## src/rtl/rol64_pkg.sv

```systemverilog
// ============================================================================
// Module      : rol64_pkg
// Description : Shared widths and behavioural rotate reference for rol64_core.
// Revision    : 1.0 - initial release
// ============================================================================
`default_nettype none

package rol64_pkg;

    localparam int ROL_BW_A   = 64;
    localparam int ROL_BW_N   = 9;
    localparam int ROL_NSTAGE = $clog2(ROL_BW_A);

    // Behavioural rotate-left; only the low ROL_NSTAGE bits of n matter.
    function automatic logic [ROL_BW_A-1:0] rol_ref(
        input logic [ROL_BW_A-1:0] a,
        input logic [ROL_BW_N-1:0] n
    );
        logic [ROL_NSTAGE-1:0] k;
        k = n[ROL_NSTAGE-1:0];
        if (k == '0) begin
            return a;
        end
        return (a << k) | (a >> (ROL_BW_A - int'(k)));
    endfunction

endpackage

`default_nettype wire

```

## src/rtl/rol64_core_stage.sv

```systemverilog
// ============================================================================
// Module      : rol_stage
// Description : One barrel-rotator stage: rotate left by SHIFT when selected.
// Revision    : 1.0 - initial release
// ============================================================================
`default_nettype none

module rol_stage
    import rol64_pkg::*;
#(
    parameter int BW_A  = ROL_BW_A,
    parameter int SHIFT = 1
) (
    input  logic [BW_A-1:0] i_d,
    input  logic            i_sel,
    output logic [BW_A-1:0] o_d
);

    logic [BW_A-1:0] w_rot;

    assign w_rot = {i_d[BW_A-SHIFT-1:0], i_d[BW_A-1:BW_A-SHIFT]};
    assign o_d   = i_sel ? w_rot : i_d;

endmodule

`default_nettype wire

```

## src/rtl/rol64_core.sv

```systemverilog
// ============================================================================
// Module      : rol64_core
// Description : Registered log2(BW_A)-stage barrel rotator, 1-cycle latency.
//               Define ROL64_ROR_EN to add the i_dir (rotate-right) port.
// Revision    : 1.0 - initial release
// ============================================================================
`default_nettype none

module rol64_core
    import rol64_pkg::*;
#(
    parameter int BW_A = ROL_BW_A,
    parameter int BW_N = ROL_BW_N
) (
    input  logic            i_clk,
    input  logic            i_rst,
    input  logic            i_valid,
    input  logic [BW_A-1:0] i_a,
    input  logic [BW_N-1:0] i_n,
`ifdef ROL64_ROR_EN
    input  logic            i_dir,
`endif
    output logic            o_valid,
    output logic [BW_A-1:0] o_rol64
);

    localparam int NSTAGE = $clog2(BW_A);

    logic [NSTAGE-1:0] w_k_raw;
    logic [NSTAGE-1:0] w_k;
    logic [BW_A-1:0]   w_stage [0:NSTAGE];
    logic              r_valid;
    logic [BW_A-1:0]   r_rol64;

    assign w_k_raw = i_n[NSTAGE-1:0];

`ifdef ROL64_ROR_EN
    // Rotate right by k equals rotate left by (BW_A-k) mod BW_A, i.e. -k.
    assign w_k = i_dir ? (~w_k_raw + NSTAGE'(1)) : w_k_raw;
`else
    assign w_k = w_k_raw;
`endif

    generate
        if (BW_N > NSTAGE) begin : g_n_upper
            logic w_n_unused;
            assign w_n_unused = ^i_n[BW_N-1:NSTAGE];
        end
    endgenerate

    assign w_stage[0] = i_a;

    generate
        for (genvar s = 0; s < NSTAGE; s++) begin : g_stage
            rol_stage #(
                .BW_A  (BW_A),
                .SHIFT (1 << s)
            ) u_stage (
                .i_d   (w_stage[s]),
                .i_sel (w_k[s]),
                .o_d   (w_stage[s+1])
            );
        end
    endgenerate

    always_ff @(posedge i_clk) begin
        if (i_rst) begin
            r_valid <= 1'b0;
            r_rol64 <= '0;
        end else begin
            r_valid <= i_valid;
            if (i_valid) begin
                r_rol64 <= w_stage[NSTAGE];
            end
        end
    end

    assign o_valid = r_valid;
    assign o_rol64 = r_rol64;

endmodule

`default_nettype wire

```

## config.mk

```make
export PLATFORM = asap7
export DESIGN_NAME = rol64_core
export DESIGN_NICKNAME = d
export VERILOG_FILES = /design/src/rtl/rol64_pkg.sv /design/src/rtl/rol64_core_stage.sv /design/src/rtl/rol64_core.sv
export SDC_FILE = /design/constraint.sdc
export NUM_CORES = 1
export LEC_CHECK = 0
export CAP_MARGIN = 5
export CORE_UTILIZATION = 40
export CORNER = BC
export DETAILED_ROUTE_END_ITERATION = 6
export DONT_BUFFER_PORTS = 1
export HOLD_SLACK_MARGIN = 3.0
export PLACE_DENSITY = 0.56
export SYNTH_ARGS = -nofsm -noshare
export SYNTH_HDL_FRONTEND = slang
export SYNTH_HIERARCHICAL = 1
export SYNTH_MINIMUM_KEEP_SIZE = 0
export SYNTH_SLANG_ARGS = --single-unit
```

## constraint.sdc

```tcl
# times in ps, capacitances in fF
create_clock -name i_clk -period 375 [get_ports i_clk]
set_clock_uncertainty 20 [all_clocks]
set_input_delay 56.25 -clock i_clk [delete_from_list [all_inputs] [get_ports i_clk]]
set_output_delay 56.25 -clock i_clk [all_outputs]
set_load 1 [all_outputs]
```

## asap7_excerpts/config.mk

```make
# Some lines of asap7/config.mk
# A value set with ?= is a default, which the design's own settings replace.
export DONT_USE_CELLS          = *x1p*_ASAP7* *xp*_ASAP7*
export DONT_USE_CELLS          += SDF* ICG*
export IO_PLACER_H             ?= M4
export IO_PLACER_V             ?= M5
export PLACE_DENSITY ?= 0.60
export MIN_ROUTING_LAYER       ?= M2
export MIN_CLK_ROUTING_LAYER   ?= M4
export MAX_ROUTING_LAYER       ?= M7
```

## asap7_excerpts/tech.lef

```lef
# Some lines of asap7/lef/asap7_tech_1x_201209.lef
LAYER M2
  TYPE ROUTING ;
  DIRECTION HORIZONTAL ;
  WIDTH 0.018 ;
  PITCH 0.045 0.036 ;
END M2
LAYER M3
  TYPE ROUTING ;
  DIRECTION VERTICAL ;
  PITCH 0.036 ;
  WIDTH 0.018 ;
END M3
LAYER M4
  TYPE ROUTING ;
  DIRECTION HORIZONTAL ;
  PITCH 0.048 ;
  WIDTH 0.024 ;
END M4
LAYER M5
  TYPE ROUTING ;
  DIRECTION VERTICAL ;
  PITCH 0.048 ;
  WIDTH 0.024 ;
END M5
LAYER M6
  TYPE ROUTING ;
  DIRECTION HORIZONTAL ;
  PITCH 0.064 ;
  WIDTH 0.032 ;
END M6
LAYER M7
  TYPE ROUTING ;
  DIRECTION VERTICAL ;
  PITCH 0.064 ;
  WIDTH 0.032 ;
  TYPE ROUTING ;
  DIRECTION VERTICAL ;
END M7
# Some lines of asap7/lef/asap7sc7p5t_28_R_1x_220121a.lef
SITE asap7sc7p5t
  CLASS CORE ;
  SIZE 0.054 BY 0.270 ;
END asap7sc7p5t
```

## asap7_excerpts/setRC.tcl

```tcl
# Some lines of asap7/setRC.tcl
# kohm/um and fF/um, for estimates until the routed wires are extracted.
set_layer_rc -layer M2 -resistance 4.62311E-02 -capacitance 1.84542E-01
set_layer_rc -layer M3 -resistance 3.63251E-02 -capacitance 1.53955E-01
set_layer_rc -layer M4 -resistance 2.03083E-02 -capacitance 1.89434E-01
set_layer_rc -layer M5 -resistance 1.93005E-02 -capacitance 1.71593E-01
set_layer_rc -layer M6 -resistance 1.18619E-02 -capacitance 1.76146E-01
set_layer_rc -layer M7 -resistance 1.25311E-02 -capacitance 1.47030E-01
set_wire_rc -signal -resistance 3.23151E-02 -capacitance 1.73323E-01
set_wire_rc -clock -resistance 5.13971E-02 -capacitance 1.44549E-01
```

## asap7_excerpts/cells.lib

```liberty
/* Parts of the Liberty data used for synthesis and timing (excerpt, values as in the source). It
   holds, for a selection of cell families, the type with the most instances after synthesis of run
   1. Some cells of the worst setup path after layout of run 1 are included. Delay tables are given
   for some arcs of that path, cut to the rows and columns near its slews and loads. The other
   tables are samples, cut to their first index points. All files have the units and conditions of
   the first. Everything else is left out. */
/* asap7/lib/NLDM/asap7sc7p5t_AO_RVT_FF_nldm_211120.lib.gz */
library (asap7sc7p5t_AO_RVT_FF_nldm_211120) {
  delay_model : table_lookup;
  capacitive_load_unit (1,ff);
  leakage_power_unit : "1pW";
  time_unit : "1ps";
  voltage_unit : "1V";
  nom_temperature : 0;
  nom_voltage : 0.77;
  operating_conditions (PVT_0P77V_0C) {
    process : 1;
    temperature : 0;
    voltage : 0.77;
  }
  lu_table_template (delay_template_7x7_x1) {
    variable_1 : input_net_transition;
    variable_2 : total_output_net_capacitance;
  }
  cell (AO21x1_ASAP7_75t_R) {
    area : 0.08748;
    pin (Y) {
      direction : output;
      function : "(A1 * A2) + (B)";
      timing () {
        related_pin : "A1";
        timing_sense : positive_unate;
        timing_type : combinational;
        cell_fall (delay_template_7x7_x1) {
          index_1 ("10, 20, 40");
          index_2 ("1.44, 2.88");
          values ( \
            "17.9323, 21.7202", \
            "20.8265, 24.6215", \
            "25.0844, 28.9883" \
          );
        }
      }
    }
    pin (A1) {
      direction : input;
      capacitance : 0.620008;
    }
    pin (A2) {
      direction : input;
      capacitance : 0.634173;
    }
    pin (B) {
      direction : input;
      capacitance : 0.634463;
    }
  }
  cell (AO21x2_ASAP7_75t_R) {
    area : 0.10206;
    leakage_power () {
      value : 117.924;
    }
    pin (Y) {
      direction : output;
      function : "(A1 * A2) + (B)";
    }
    pin (A1) {
      direction : input;
      capacitance : 0.619635;
    }
    pin (A2) {
      direction : input;
      capacitance : 0.635558;
    }
    pin (B) {
      direction : input;
      capacitance : 0.635811;
    }
  }
}
/* asap7/lib/NLDM/asap7sc7p5t_INVBUF_RVT_FF_nldm_220122.lib.gz */
library (asap7sc7p5t_INVBUF_RVT_FF_nldm_211120) {
  lu_table_template (delay_template_7x7_x1) {
    variable_1 : input_net_transition;
    variable_2 : total_output_net_capacitance;
  }
  cell (BUFx6f_ASAP7_75t_R) {
    area : 0.1458;
    pin (Y) {
      direction : output;
      function : "A";
      timing () {
        related_pin : "A";
        timing_sense : positive_unate;
        timing_type : combinational;
        cell_fall (delay_template_7x7_x1) {
          index_1 ("5, 10, 20");
          index_2 ("11.52, 23.04, 46.08");
          values ( \
            "16.0337, 20.8956, 30.1405", \
            "17.745, 22.5971, 31.841", \
            "20.795, 25.6444, 34.9128" \
          );
        }
      }
    }
    pin (A) {
      direction : input;
      capacitance : 1.33316;
    }
  }
  cell (INVx1_ASAP7_75t_R) {
    area : 0.04374;
    leakage_power () {
      value : 32.6162;
    }
    pin (Y) {
      direction : output;
      function : "!A";
    }
    pin (A) {
      direction : input;
      capacitance : 0.683716;
    }
  }
}
/* asap7/lib/NLDM/asap7sc7p5t_OA_RVT_FF_nldm_211120.lib.gz */
library (asap7sc7p5t_OA_RVT_FF_nldm_211120) {
  lu_table_template (delay_template_7x7_x1) {
    variable_1 : input_net_transition;
    variable_2 : total_output_net_capacitance;
  }
  cell (OA21x2_ASAP7_75t_R) {
    area : 0.10206;
    pin (Y) {
      direction : output;
      function : "(A1 * B) + (A2 * B)";
      timing () {
        related_pin : "A1";
        timing_sense : positive_unate;
        timing_type : combinational;
        cell_fall (delay_template_7x7_x1) {
          index_1 ("5, 10");
          index_2 ("1.44, 2.88, 5.76");
          values ( \
            "16.9888, 19.4744, 23.5925", \
            "18.0556, 20.5361, 24.6566" \
          );
        }
      }
    }
    pin (A1) {
      direction : input;
      capacitance : 0.618357;
    }
    pin (A2) {
      direction : input;
      capacitance : 0.64849;
    }
    pin (B) {
      direction : input;
      capacitance : 0.636321;
    }
  }
}
/* asap7/lib/NLDM/asap7sc7p5t_SIMPLE_RVT_FF_nldm_211120.lib.gz */
library (asap7sc7p5t_SIMPLE_RVT_FF_nldm_250407) {
  lu_table_template (delay_template_7x7) {
    variable_1 : input_net_transition;
    variable_2 : total_output_net_capacitance;
  }
  power_lut_template (power_template_7x7) {
    variable_1 : input_transition_time;
    variable_2 : total_output_net_capacitance;
  }
  cell (AND2x2_ASAP7_75t_R) {
    area : 0.08748;
    cell_leakage_power : 91.3895;
    leakage_power () {
      value : 91.3895;
    }
    pin (Y) {
      direction : output;
      function : "(A * B)";
      timing () {
        related_pin : "B";
        timing_sense : positive_unate;
        timing_type : combinational;
        cell_fall (delay_template_7x7) {
          index_1 ("5, 10, 20");
          index_2 ("1.44, 2.88");
          values ( \
            "13.9294, 16.1726", \
            "15.5715, 17.8149", \
            "18.7696, 20.9977" \
          );
        }
      }
      internal_power () {
        related_pin : "B";
        rise_power (power_template_7x7) {
          index_1 ("5, 10, 20");
          index_2 ("1.44, 2.88");
          values ( \
            "0.577474, 0.596758", \
            "0.568742, 0.585598", \
            "0.557753, 0.568179" \
          );
        }
      }
    }
    pin (A) {
      direction : input;
      capacitance : 0.565527;
    }
    pin (B) {
      direction : input;
      capacitance : 0.577011;
    }
  }
}
```

# Yosys cells after proc, flatten, opt, wreduce, memory -nomap -nowiden
# Index checks and enable logic that the tools add are counted.
totals:
  register_bits: 65
  input_bits: 76
  out_inout_bits: 65
op_classes:
  n_mux: 6
ops:
  columns: ["op", "n"]
  rows:
  - ["64-bit two-way mux", 6]

# Logic depth before layout (Yosys ltp)
# Gate-level depths: netlist of run 1.
logic_depth:
  ltp_word: 6
  mapped_depth: 16

# Cells and area by module
# The synthesis of run 1 kept the hierarchy.
by_module_without_submodules:
  columns: ["module", "n_inst", "cells_per_inst", "area_each_um2", "seq_area_each_um2"]
  rows:
  - ["rol_stage", 6, 142, 13.589, 0.000]
  - ["rol64_core", 1, 345, 42.092, 18.954]

# Least setup slack after synthesis of run 1
# Ideal clock, no wire load.
synth_timing:
  path_type: "input to register"
  start: "input i_n[0]"
  end: "register r_rol64[58] (netlist: o_rol64[58])"
  arrival_time_ps: 302.9
  required_ps: 348.1
  slack_ps: 45.2
  stages: 16
  path_buffers: 2
  cell_sequence: "BUFx6f > BUFx6f > AND2x2 > AO21x2 > AND2x2 > AO21x1 > AND2x2 > AO21x1 > AND2x2 > AO21x2 > AND2x2 > AO21x2 > AND2x2 > AO21x2 > AND2x2 > OA21x2"
synth_lines:
  columns: ["element", "line", "text"]
  rows:
  - ["start: declaration", "rol64_core.sv:19", "input logic [BW_N-1:0] i_n,"]
  - ["end signal: assignment", "rol64_core.sv:73", "r_rol64 <= w_stage[NSTAGE];"]
  - ["end: declaration", "rol64_core.sv:33", "logic [BW_A-1:0] r_rol64;"]

# Use of the excerpt's cells after synthesis of run 1
synth_cells_by_type:
  columns: ["lib_cell", "n", "area_um2"]
  rows:
  - ["AND2x2", 449, 39.279]
  - ["AO21x2", 360, 36.742]
  - ["INVx1", 66, 2.887]
  - ["OA21x2", 64, 6.532]
  - ["BUFx6f", 54, 7.873]
  - ["AO21x1", 24, 2.100]
  - ["other types (5)", 180, 28.212]
  - ["total", 1197, 123.624]

# Cell delays on the worst setup path of the routed design of run 1
# Extracted parasitics: loads include the wires, and delays are computed at the effective capacitance, not at the whole load.
layout_launch:
  path_type: "input to register"
  input_arrival_ps: 56.2
layout_path_arcs:
  columns: ["lib_cell", "pins", "edge_in_out", "input_wire_delay_ps", "input_transition_ps", "fanout", "load_fF", "arc_delay_ps", "out_arrival_ps"]
  rows:
  - ["INVx2", "A->Y", "rise->fall", 1.6, 5.2, 2, 2.09, 5.3, 63.2]
  - ["BUFx6f", "A->Y", "fall->fall", 0.1, 6.7, 43, 30.52, 21.7, 84.9]
  - ["AO21x1", "A1->Y", "fall->fall", 5.7, 36.7, 2, 1.80, 25.3, 115.9]
  - ["AND2x2", "B->Y", "fall->fall", 0.1, 13.2, 1, 0.71, 15.5, 131.5]
  - ["AO21x2", "B->Y", "fall->fall", 0.1, 5.4, 2, 2.41, 19.7, 151.3]
  - ["AND2x2", "B->Y", "fall->fall", 0.4, 12.0, 1, 0.72, 15.1, 166.7]
  - ["AO21x2", "B->Y", "fall->fall", 0.1, 5.7, 2, 1.85, 18.9, 185.7]
  - ["AND2x2", "B->Y", "fall->fall", 0.3, 9.6, 1, 0.71, 14.3, 200.3]
  - ["AO21x2", "B->Y", "fall->fall", 0.1, 5.5, 2, 1.64, 18.5, 218.9]
  - ["AND2x2", "B->Y", "fall->fall", 0.3, 9.9, 1, 0.68, 14.4, 233.5]
  - ["AO21x2", "B->Y", "fall->fall", 0.0, 6.5, 2, 1.91, 19.2, 252.8]
  - ["AND2x2", "B->Y", "fall->fall", 0.3, 12.9, 1, 0.74, 15.4, 268.5]
  - ["AO21x1", "B->Y", "fall->fall", 0.1, 7.2, 1, 1.66, 18.1, 286.6]
  - ["AND2x2", "A->Y", "fall->fall", 0.5, 14.5, 1, 0.67, 16.8, 303.9]
  - ["OA21x2", "A1->Y", "fall->fall", 0.0, 7.0, 1, 0.68, 16.1, 320.0]
layout_capture:
  arrival_time_ps: 320.1
  required_ps: 398.7
  slack_ps: 78.7

==> flow_summary.json, run 1 <==
{
  "status": "finished clean",
  "drt_pass1_iterations": 4,
  "ff2ff_path_depth": 2,
  "max_freq_mhz": 3370,
  "htree_levels": 3,
  "holdPathStages": 2,
  "crit_fanout": 65,
  "antenna_cells": 0,
  "cts_buffers": 9,
  "tightest_slew_ps": 170,
  "grt_pass1_wl_mm": 4.14,
  "ant_nets": 0,
  "peakVddDrop_v": 0.00199,
  "dp_slack_ps": 29.2,
  "gp_congestion": 0.599,
  "area_growth_syn_to_layout_pct": -3.82,
  "syn-cell-area_um2": 124,
  "rsz0062_at_grt": "false",
  "yosys_register_bits": 65,
  "relSlewSlack_pct": 46.9,
  "viasPerCell": 7.10,
  "clkLatencyLatePin_ps": 46,
  "initialDrtViolationCount": 183,
  "synth_cell_types": 11,
  "globalRoutem4Util_pct": 2.45,
  "dp.cells": 1233,
  "syn_inst": 1197,
  "clk_path_buf_depth": 2,
  "routedWlPerCell_um": 2.17,
  "final_common_cell": "AND2x2",
  "cp-end-kind": "flip-flop",
  "gr-total-overflow": 0,
  "wl_mm": 2.71,
  "final_cells": 1248,
  "crit_type": "input pin to flip-flop",
  "hp-start": "i_valid",
  "max_stage_delay_ps": 25,
  "drive_gt1_share_pct": 80.4,
  "leakagePower_nw": 88.1,
  "rows": 64,
  "die_y_um": 19.6,
  "use_m2_pct": 20.3,
  "num-fill-cells": 1748,
  "worstReg2RegStart": "o_rol64[13]",
  "ys_seq_area_share_pct": 15.3,
  "crit_required_ps": 399,
  "start_util_pct": 40.8,
  "hold_viol": 0,
  "die_w_um": 19.6,
  "arrival_ps": 320,
  "syn_area_per_cell_um2": 0.103,
  "yosysWarningCount": 38,
  "fp.dieArea_um2": 383,
  "top_usage_layer": "M2",
  "final_nets": 1193,
  "drc": 0,
  "grt_usage_pct": 8.37,
  "power_mw": 0.992,
  "cts.reportedPaths.clkPinSlew_ps": 14,
  "tritoncts": "built",
  "grt_pass1_vias": 8011,
  "maxSlewViolCount": 0,
  "setup_ws_ps": 78.7,
  "numPortBuffers": 0,
  "root_buffer": "BUFx4",
  "fin_crit_ps": 296,
  "finish.utilization_pct": 39.2,
  "cap_violations": 0,
  "crit_top_cell": "AND2x2",
  "use_m3_pct": 15.7,
  "crit_chain": "INVx2 -> BUFx6f -> AO21x1 -> AND2x2 -> AO21x2 -> AND2x2 -> AO21x2 -> AND2x2 -> AO21x2 -> AND2x2 -> AO21x2 -> AND2x2 -> AO21x1 -> AND2x2 -> OA21x2",
  "cts.sinks": 65,
  "io_pins": 141,
  "cp-start-kind": "input pin",
  "syn_nets": 1273,
  "hold_path_class": "input pin to flip-flop",
  "dr_total_vias": 8866,
  "power_density_mw_per_mm2": 8340,
  "hpwlAfterDp_mm": 2.19,
  "post_cts_resized": 0,
  "final_cell_mix": "449 x AND2x2, 360 x AO21x2, 66 x INVx1",
  "crit_path_start": "i_n[0]",
  "core-area_um2": 303,
  "finalSetupViolCount": 0,
  "tns_ps": 0,
  "slowest_stage": "AO21x1",
  "grt_start_max_net_pins": 130,
  "fin_crit_sh_pct": 79.0
}
-- critical path, delay by kind of cell --
| kind | cells | cell delay (ps) |
|---|---|---|
| AO/OA/AOI/OAI | 7 | 136 |
| buffers and inverters | 2 | 27 |
| AND/OR/NAND/NOR | 6 | 91 |
-- area by class of cell --
| class | count | area, µm² | share of cell area, % |
|---|---|---|---|
| clock buffer | 13 | 1.74 | 1.46 |
| clock inverter | 1 | 0.0729 | 0.0613 |
| inverter | 72 | 3.24 | 2.72 |
| multi-input combinational | 961 | 90.3 | 75.9 |
| sequential | 65 | 19.0 | 15.9 |
| tap | 128 | 3.73 | 3.14 |
| timing repair buffer | 8 | 0.919 | 0.773 |
-- where the power goes --
group / switching [mW] / internal (mW) / leakage (nW)
clock: 0.0926 / 0.118 / 1.51
sequential: 0.0126 / 0.287 / 10.6
combinational: 0.181 / 0.300 / 76.0
-- flip-flops by register name (all words and copies together), names as in the netlist --
| register | count |
|---|---|
| o_rol64 | 64 |
| o_valid | 1 |
-- path summary, 6_finish.rpt --
| kind | end | slack [ps] |
|---|---|---|
| setup / recovery | o_rol64[61] | 79 |
| hold / removal | o_valid | 7 |
| setup reg to reg | o_rol64[13] | 278 |
| hold reg to reg | o_rol64[20] | 29 |
-- synthesized netlist by cell type --
master    instances  area share [%]
AO21x1           24             1.7
AO21x2          360              30
BUFx6f           54             6.4
NOR2x1           64             4.5
DFFHQNx1         65              15
INVx2             6            0.28
BUFx3             2            0.14
OA21x2           64             5.3
INVx1            66             2.3
BUFx2            43             2.5
AND2x2          449              32
-- per-stage QoR --
| step | cell area, µm² | hold WS [ps] |
|---|---|---|
| floorplan | 124 | 27.9 |
| global placement | 117 | 29.0 |
| detailed placement | 117 | 29.1 |
| CTS | 119 | 8.01 |
| global route | 119 | 5.17 |
| finish | 119 | 7.49 |
-- cell families after synthesis --
| kind of cell | after synthesis | share of synthesized area (%) |
|---|---|---|
| simple gates | 513 | 36.3 |
| compound gates | 448 | 36.7 |
| buf+inv | 171 | 11.7 |
| flops | 65 | 15.3 |
-- layer usage --
layer	vias to the layer above	share of wire [%]	wire length (µm)
M1	3709	-	-
M5	0	3.7	100
M3	380	44	1180
M6	0	0	0
M2	4716	43	1160
M4	61	9.8	265
M7	-	0	0
-- what timing repair did --
item / 4_1_cts / 5_1_grt
endpoints found under the hold margin: 1 / 0
setup buffers: 0 / 0
hold buffers: 1 / 0
No activity file was read; power rests on OpenSTA's default activity.
==> run 2, diff against run 1 <==
==> constraint.sdc (replaced) <==
# times in ps, capacitances in fF
create_clock -name i_clk -period 310 [get_ports i_clk]
set_clock_uncertainty 20 [all_clocks]
set_input_delay 46.5 -clock i_clk [delete_from_list [all_inputs] [get_ports i_clk]]
set_output_delay 46.5 -clock i_clk [all_outputs]
set_load 1 [all_outputs]
==> flow_summary.json, run 2 (same netlist as run 1, synthesis figures left out) <==
{
  "wl_mm": 2.75,
  "postLayoutCellArea_um2": 123,
  "largest_register_ff_count": 64,
  "routed-wl-m3_mm": 1.22,
  "io_pins": 141,
  "post_cts_resized": 0,
  "crit_fanout": 65,
  "start_util_pct": 40.8,
  "tightest_slew_ps": 132,
  "tns_ps": 0,
  "final_cells": 1290,
  "peakVddDrop_v": 0.00347,
  "drive_gt1_share_pct": 81.2,
  "grt_pass1_vias": 8303,
  "crit_type": "input pin to flip-flop",
  "relSlewSlack_pct": 58.9,
  "root_buffer": "BUFx4",
  "antenna_cells": 0,
  "power_density_mw_per_mm2": 10400,
  "fin_crit_ps": 289,
  "hold_ws_ps": 11.8,
  "area_growth_syn_to_layout_pct": -0.378,
  "initialDrtViolationCount": 323,
  "wl_m2_mm": 1.16,
  "setup_ws_ps": 20.7,
  "ant_nets": 0,
  "crit_required_ps": 333,
  "fin_crit_sh_pct": 93.3,
  "drt_pass1_iterations": 4,
  "r2r_slack_ps": 213,
  "arrival_ps": 312,
  "power_mw": 1.28,
  "fp.dieArea_um2": 383,
  "status": "finished clean",
  "die_y_um": 19.6,
  "finish.utilization_pct": 40.6,
  "tritoncts": "built",
  "cp-start-kind": "input pin",
  "numPortBuffers": 0,
  "htree_levels": 3,
  "dp_slack_ps": -20.8,
  "grt_usage_pct": 8.54,
  "cap_violations": 0,
  "grt_start_max_net_pins": 104,
  "cp-end-kind": "flip-flop",
  "cts_buffers": 9,
  "clkLatencyLatePin_ps": 46,
  "hold_viol": 0,
  "routedWlPerCell_um": 2.13,
  "gp_congestion": 0.590,
  "die_w_um": 19.6,
  "cts.sinks": 65,
  "finalSetupViolCount": 0,
  "final_common_cell": "AND2x2",
  "rsz0062_at_grt": "false",
  "dr_total_vias": 9043,
  "hold_path_class": "input pin to flip-flop",
  "grt_pass1_wl_mm": 4.25,
  "maxSlewViolCount": 0,
  "gr-total-overflow": 0,
  "dpl_cell_area_um2": 121,
  "final_nets": 1233,
  "viasPerCell": 7.01,
  "m4WireLength_um": 275,
  "rows": 64,
  "hpwlAfterDp_mm": 2.24,
  "dp.cells": 1273,
  "clk_path_buf_depth": 2,
  "final_cell_mix": "449 x AND2x2, 360 x AO21x2, 66 x INVx1",
  "max_freq_mhz": 3460,
  "drc": 0,
  "leakagePower_nw": 91.4,
  "core-area_um2": 303,
  "cts.reportedPaths.clkPinSlew_ps": 16
}
==> run 2: changes by cell type in the layout (fill, tap and decap cells not counted), sizes merged <==
cell	delta
INV	+1
BUF	+41
==> run 2: metal layers <==
layer | part of all wire, % | vias up | track usage (%)
M5 | 3.3 | 0 | 2.07
M2 | 42 | 4820 | 20.9
M4 | 10 | 57 | 2.47
M1 | - | 3791 | -
M6 | 0 | 0 | 0
M3 | 44 | 375 | 16.2
M7 | 0 | - | 0
==> run 2: worst max-delay path, cell delays in order <==
cell	delay, ps
INVx2	9
BUFx6f	20
AO21x2	26
AND2x2	14
AO21x2	19
AND2x2	14
AO21x2	19
AND2x2	15
AO21x2	20
AND2x2	15
AO21x2	18
AND2x2	14
AO21x2	17
AND2x2	14
OA21x2	16
==> run 2: final cells by class <==
| type | count | area (µm²) |
|---|---|---|
| fill | 1739 | 180 |
| clock buffer | 14 | 2.13 |
| inverter | 72 | 3.24 |
| multi-input combinational | 961 | 90.3 |
| timing repair buffer | 48 | 4.71 |
| sequential | 65 | 19.0 |
| tap | 128 | 3.73 |
| clock inverter | 2 | 0.146 |
==> run 2: power by group <==
group / internal [mW] / total, mW / switching, mW
sequential: 0.347 / 0.363 / 0.0153
combinational: 0.387 / 0.616 / 0.229
clock: 0.184 / 0.302 / 0.118
total: 0.918 / 1.28 / 0.363
==> run 2: final timing paths <==
check | cells past startpoint | start | endpoint
worst max-delay path | 15 | i_n[0] | o_rol64[11]
worst min-delay path | 2 | i_valid | o_rol64[27]
worst max register to register | 2 | o_rol64[12] | o_rol64[12]
worst min register to register | 2 | o_rol64[16] | o_rol64[16]
==> run 2: repair_timing <==
| action | CTS | global route |
|---|---|---|
| endpoints found under the hold margin | 27 | 0 |
| setup buffers | 0 | 0 |
| hold buffers | 1 | 0 |
| endpoints found under the setup margin | 0 | 0 |
==> run 3, diff against run 2 <==
==> constraint.sdc (replaced) <==
# times in ps, capacitances in fF
create_clock -name i_clk -period 365 [get_ports i_clk]
set_clock_uncertainty 20 [all_clocks]
set_input_delay 54.75 -clock i_clk [delete_from_list [all_inputs] [get_ports i_clk]]
set_output_delay 54.75 -clock i_clk [all_outputs]
set_load 1 [all_outputs]
==> flow_summary.json, run 3 (same netlist as run 1, synthesis figures left out) <==
{
  "power_density_mw_per_mm2": 8360,
  "fp.dieArea_um2": 383,
  "postCtsSetupBuffers": 0,
  "finalSetupViolCount": 0,
  "ff2ff_path_depth": 2,
  "initialDrtViolationCount": 307,
  "critical_path_buf_inv_count": 2,
  "multi_input_comb_area_um2": 90.3,
  "seq_area_um2": 19.0,
  "final_cell_mix": "449 x AND2x2, 360 x AO21x2, 66 x INVx1",
  "area_growth_syn_to_layout_pct": -3.89,
  "worstReg2RegStart": "o_rol64[13]",
  "die_w_um": 19.6,
  "cts.sinks": 65,
  "crit_path_start": "i_n[0]",
  "relSlewSlack_pct": 49.6,
  "gp_congestion": 0.588,
  "hpwlAfterDp_mm": 2.19,
  "fin_crit_sh_pct": 85.0,
  "cp-start-kind": "input pin",
  "hold_path_class": "input pin to flip-flop",
  "root_buffer": "BUFx4",
  "hold_buffers": 1,
  "drive_gt1_share_pct": 80.5,
  "rows": 64,
  "crit_fanout": 65,
  "tns_ps": 0,
  "final_nets": 1195,
  "routedWlPerCell_um": 2.16,
  "clkLatencyLatePin_ps": 45,
  "final_common_cell": "AND2x2",
  "status": "finished clean",
  "maxSlewViolCount": 0,
  "ant_nets": 0,
  "cp.depth": 15,
  "crit_required_ps": 388,
  "power_mw": 0.993,
  "grt_pass1_wl_mm": 4.13,
  "cp-end-kind": "flip-flop",
  "hp-start": "i_valid",
  "io_pins": 141,
  "rsz0062_at_grt": "false",
  "grt_pass1_vias": 7989,
  "grt_start_max_net_pins": 130,
  "peakVddDrop_v": 0.00240,
  "cp_top_family": "compound AO/OA/AOI/OAI gates",
  "post_cts_resized": 0,
  "die_y_um": 19.6,
  "drc": 0,
  "max_freq_mhz": 3220,
  "crit_type": "input pin to flip-flop",
  "holdPathStages": 2,
  "slowest_stage": "AO21x2",
  "num-fill-cells": 1719,
  "arrival_ps": 333,
  "grt_usage_pct": 8.32,
  "dr_total_vias": 8788,
  "start_util_pct": 40.8,
  "hold_ws_ps": 7.69,
  "cap_violations": 0,
  "clk_path_buf_depth": 2,
  "largest_register_ff_count": 64,
  "gr-total-overflow": 0,
  "core-area_um2": 303,
  "numPortBuffers": 0,
  "viasPerCell": 7.02,
  "tritoncts": "built",
  "cts.reportedPaths.clkPinSlew_ps": 15,
  "crit_chain": "INVx2 -> BUFx6f -> AO21x2 -> AND2x2 -> AO21x2 -> AND2x2 -> AO21x2 -> AND2x2 -> AO21x2 -> AND2x2 -> AO21x2 -> AND2x2 -> AO21x2 -> AND2x2 -> OA21x2",
  "cts_buffers": 9,
  "drt_pass1_iterations": 2,
  "htree_levels": 3,
  "tightest_slew_ps": 161,
  "wl_mm": 2.70,
  "antenna_cells": 0,
  "leakagePower_nw": 87.9,
  "fin_crit_ps": 310,
  "max_stage_delay_ps": 29,
  "hold_viol": 0
}
## run 3: cell types whose count changed in the layout (fill, tap and decap cells not counted)
cell	change
BUFx3	-34
BUFx6f	-5
BUFx12	-2
BUFx2	+2
BUFx24	-1
BUFx4f	+1
## run 3: worst register-to-register path: stages (launching register included)
cell and delay (ps):
DFFHQNx1 43, NOR2x1 10, OA21x2 18
## run 3: area by class of cell
| cell class | count | area share (%) |
|---|---|---|
| multi-input cells | 961 | 76.0 |
| flip-flops and latches | 65 | 16.0 |
| well taps | 128 | 3.14 |
| inverters | 72 | 2.72 |
| clock buffers | 13 | 1.19 |
| repair buffers | 10 | 0.908 |
| clock inverters | 2 | 0.123 |
## run 3: where the power goes
part           switching [mW]  internal, mW  leakage, nW  total (mW)
Combinational           0.186         0.308         76.1       0.495
Clock                  0.0968        0.0934         1.19       0.190
Sequential             0.0129         0.295         10.6       0.308
## run 3: path summary, 6_finish.rpt
kind	end	slack [ps]
max reg2reg	o_rol64[13]	269
min	o_valid	8
max	o_rol64[2]	55
min reg2reg	o_rol64[5]	29
## run 3: metal layers
metal,GRT usage (%),share of wire (%),wire [µm],vias up
M3,15.8,44,1190,388
M1,-,-,-,3714
M6,0,0,0,0
M4,2.59,9.5,255,56
M5,1.81,3.2,87,0
M2,20.3,43,1160,4630
M7,0,0,0,-
## run 3: metrics by stage
stage | utilization [%] | instances | area (µm²) | setup WS [ps]
2_1_floorplan | - | 1197 | 124 | 36.7
3_3_place_gp | 38.6 | 1234 | 117 | 15.3
3_5_place_dp | 38.6 | 1234 | 117 | 14.0
4_1_cts | 39.2 | 1250 | 119 | 67.3
5_1_grt | 39.2 | 1251 | 119 | 57.6
6_report | 39.2 | 1251 | 119 | 54.6
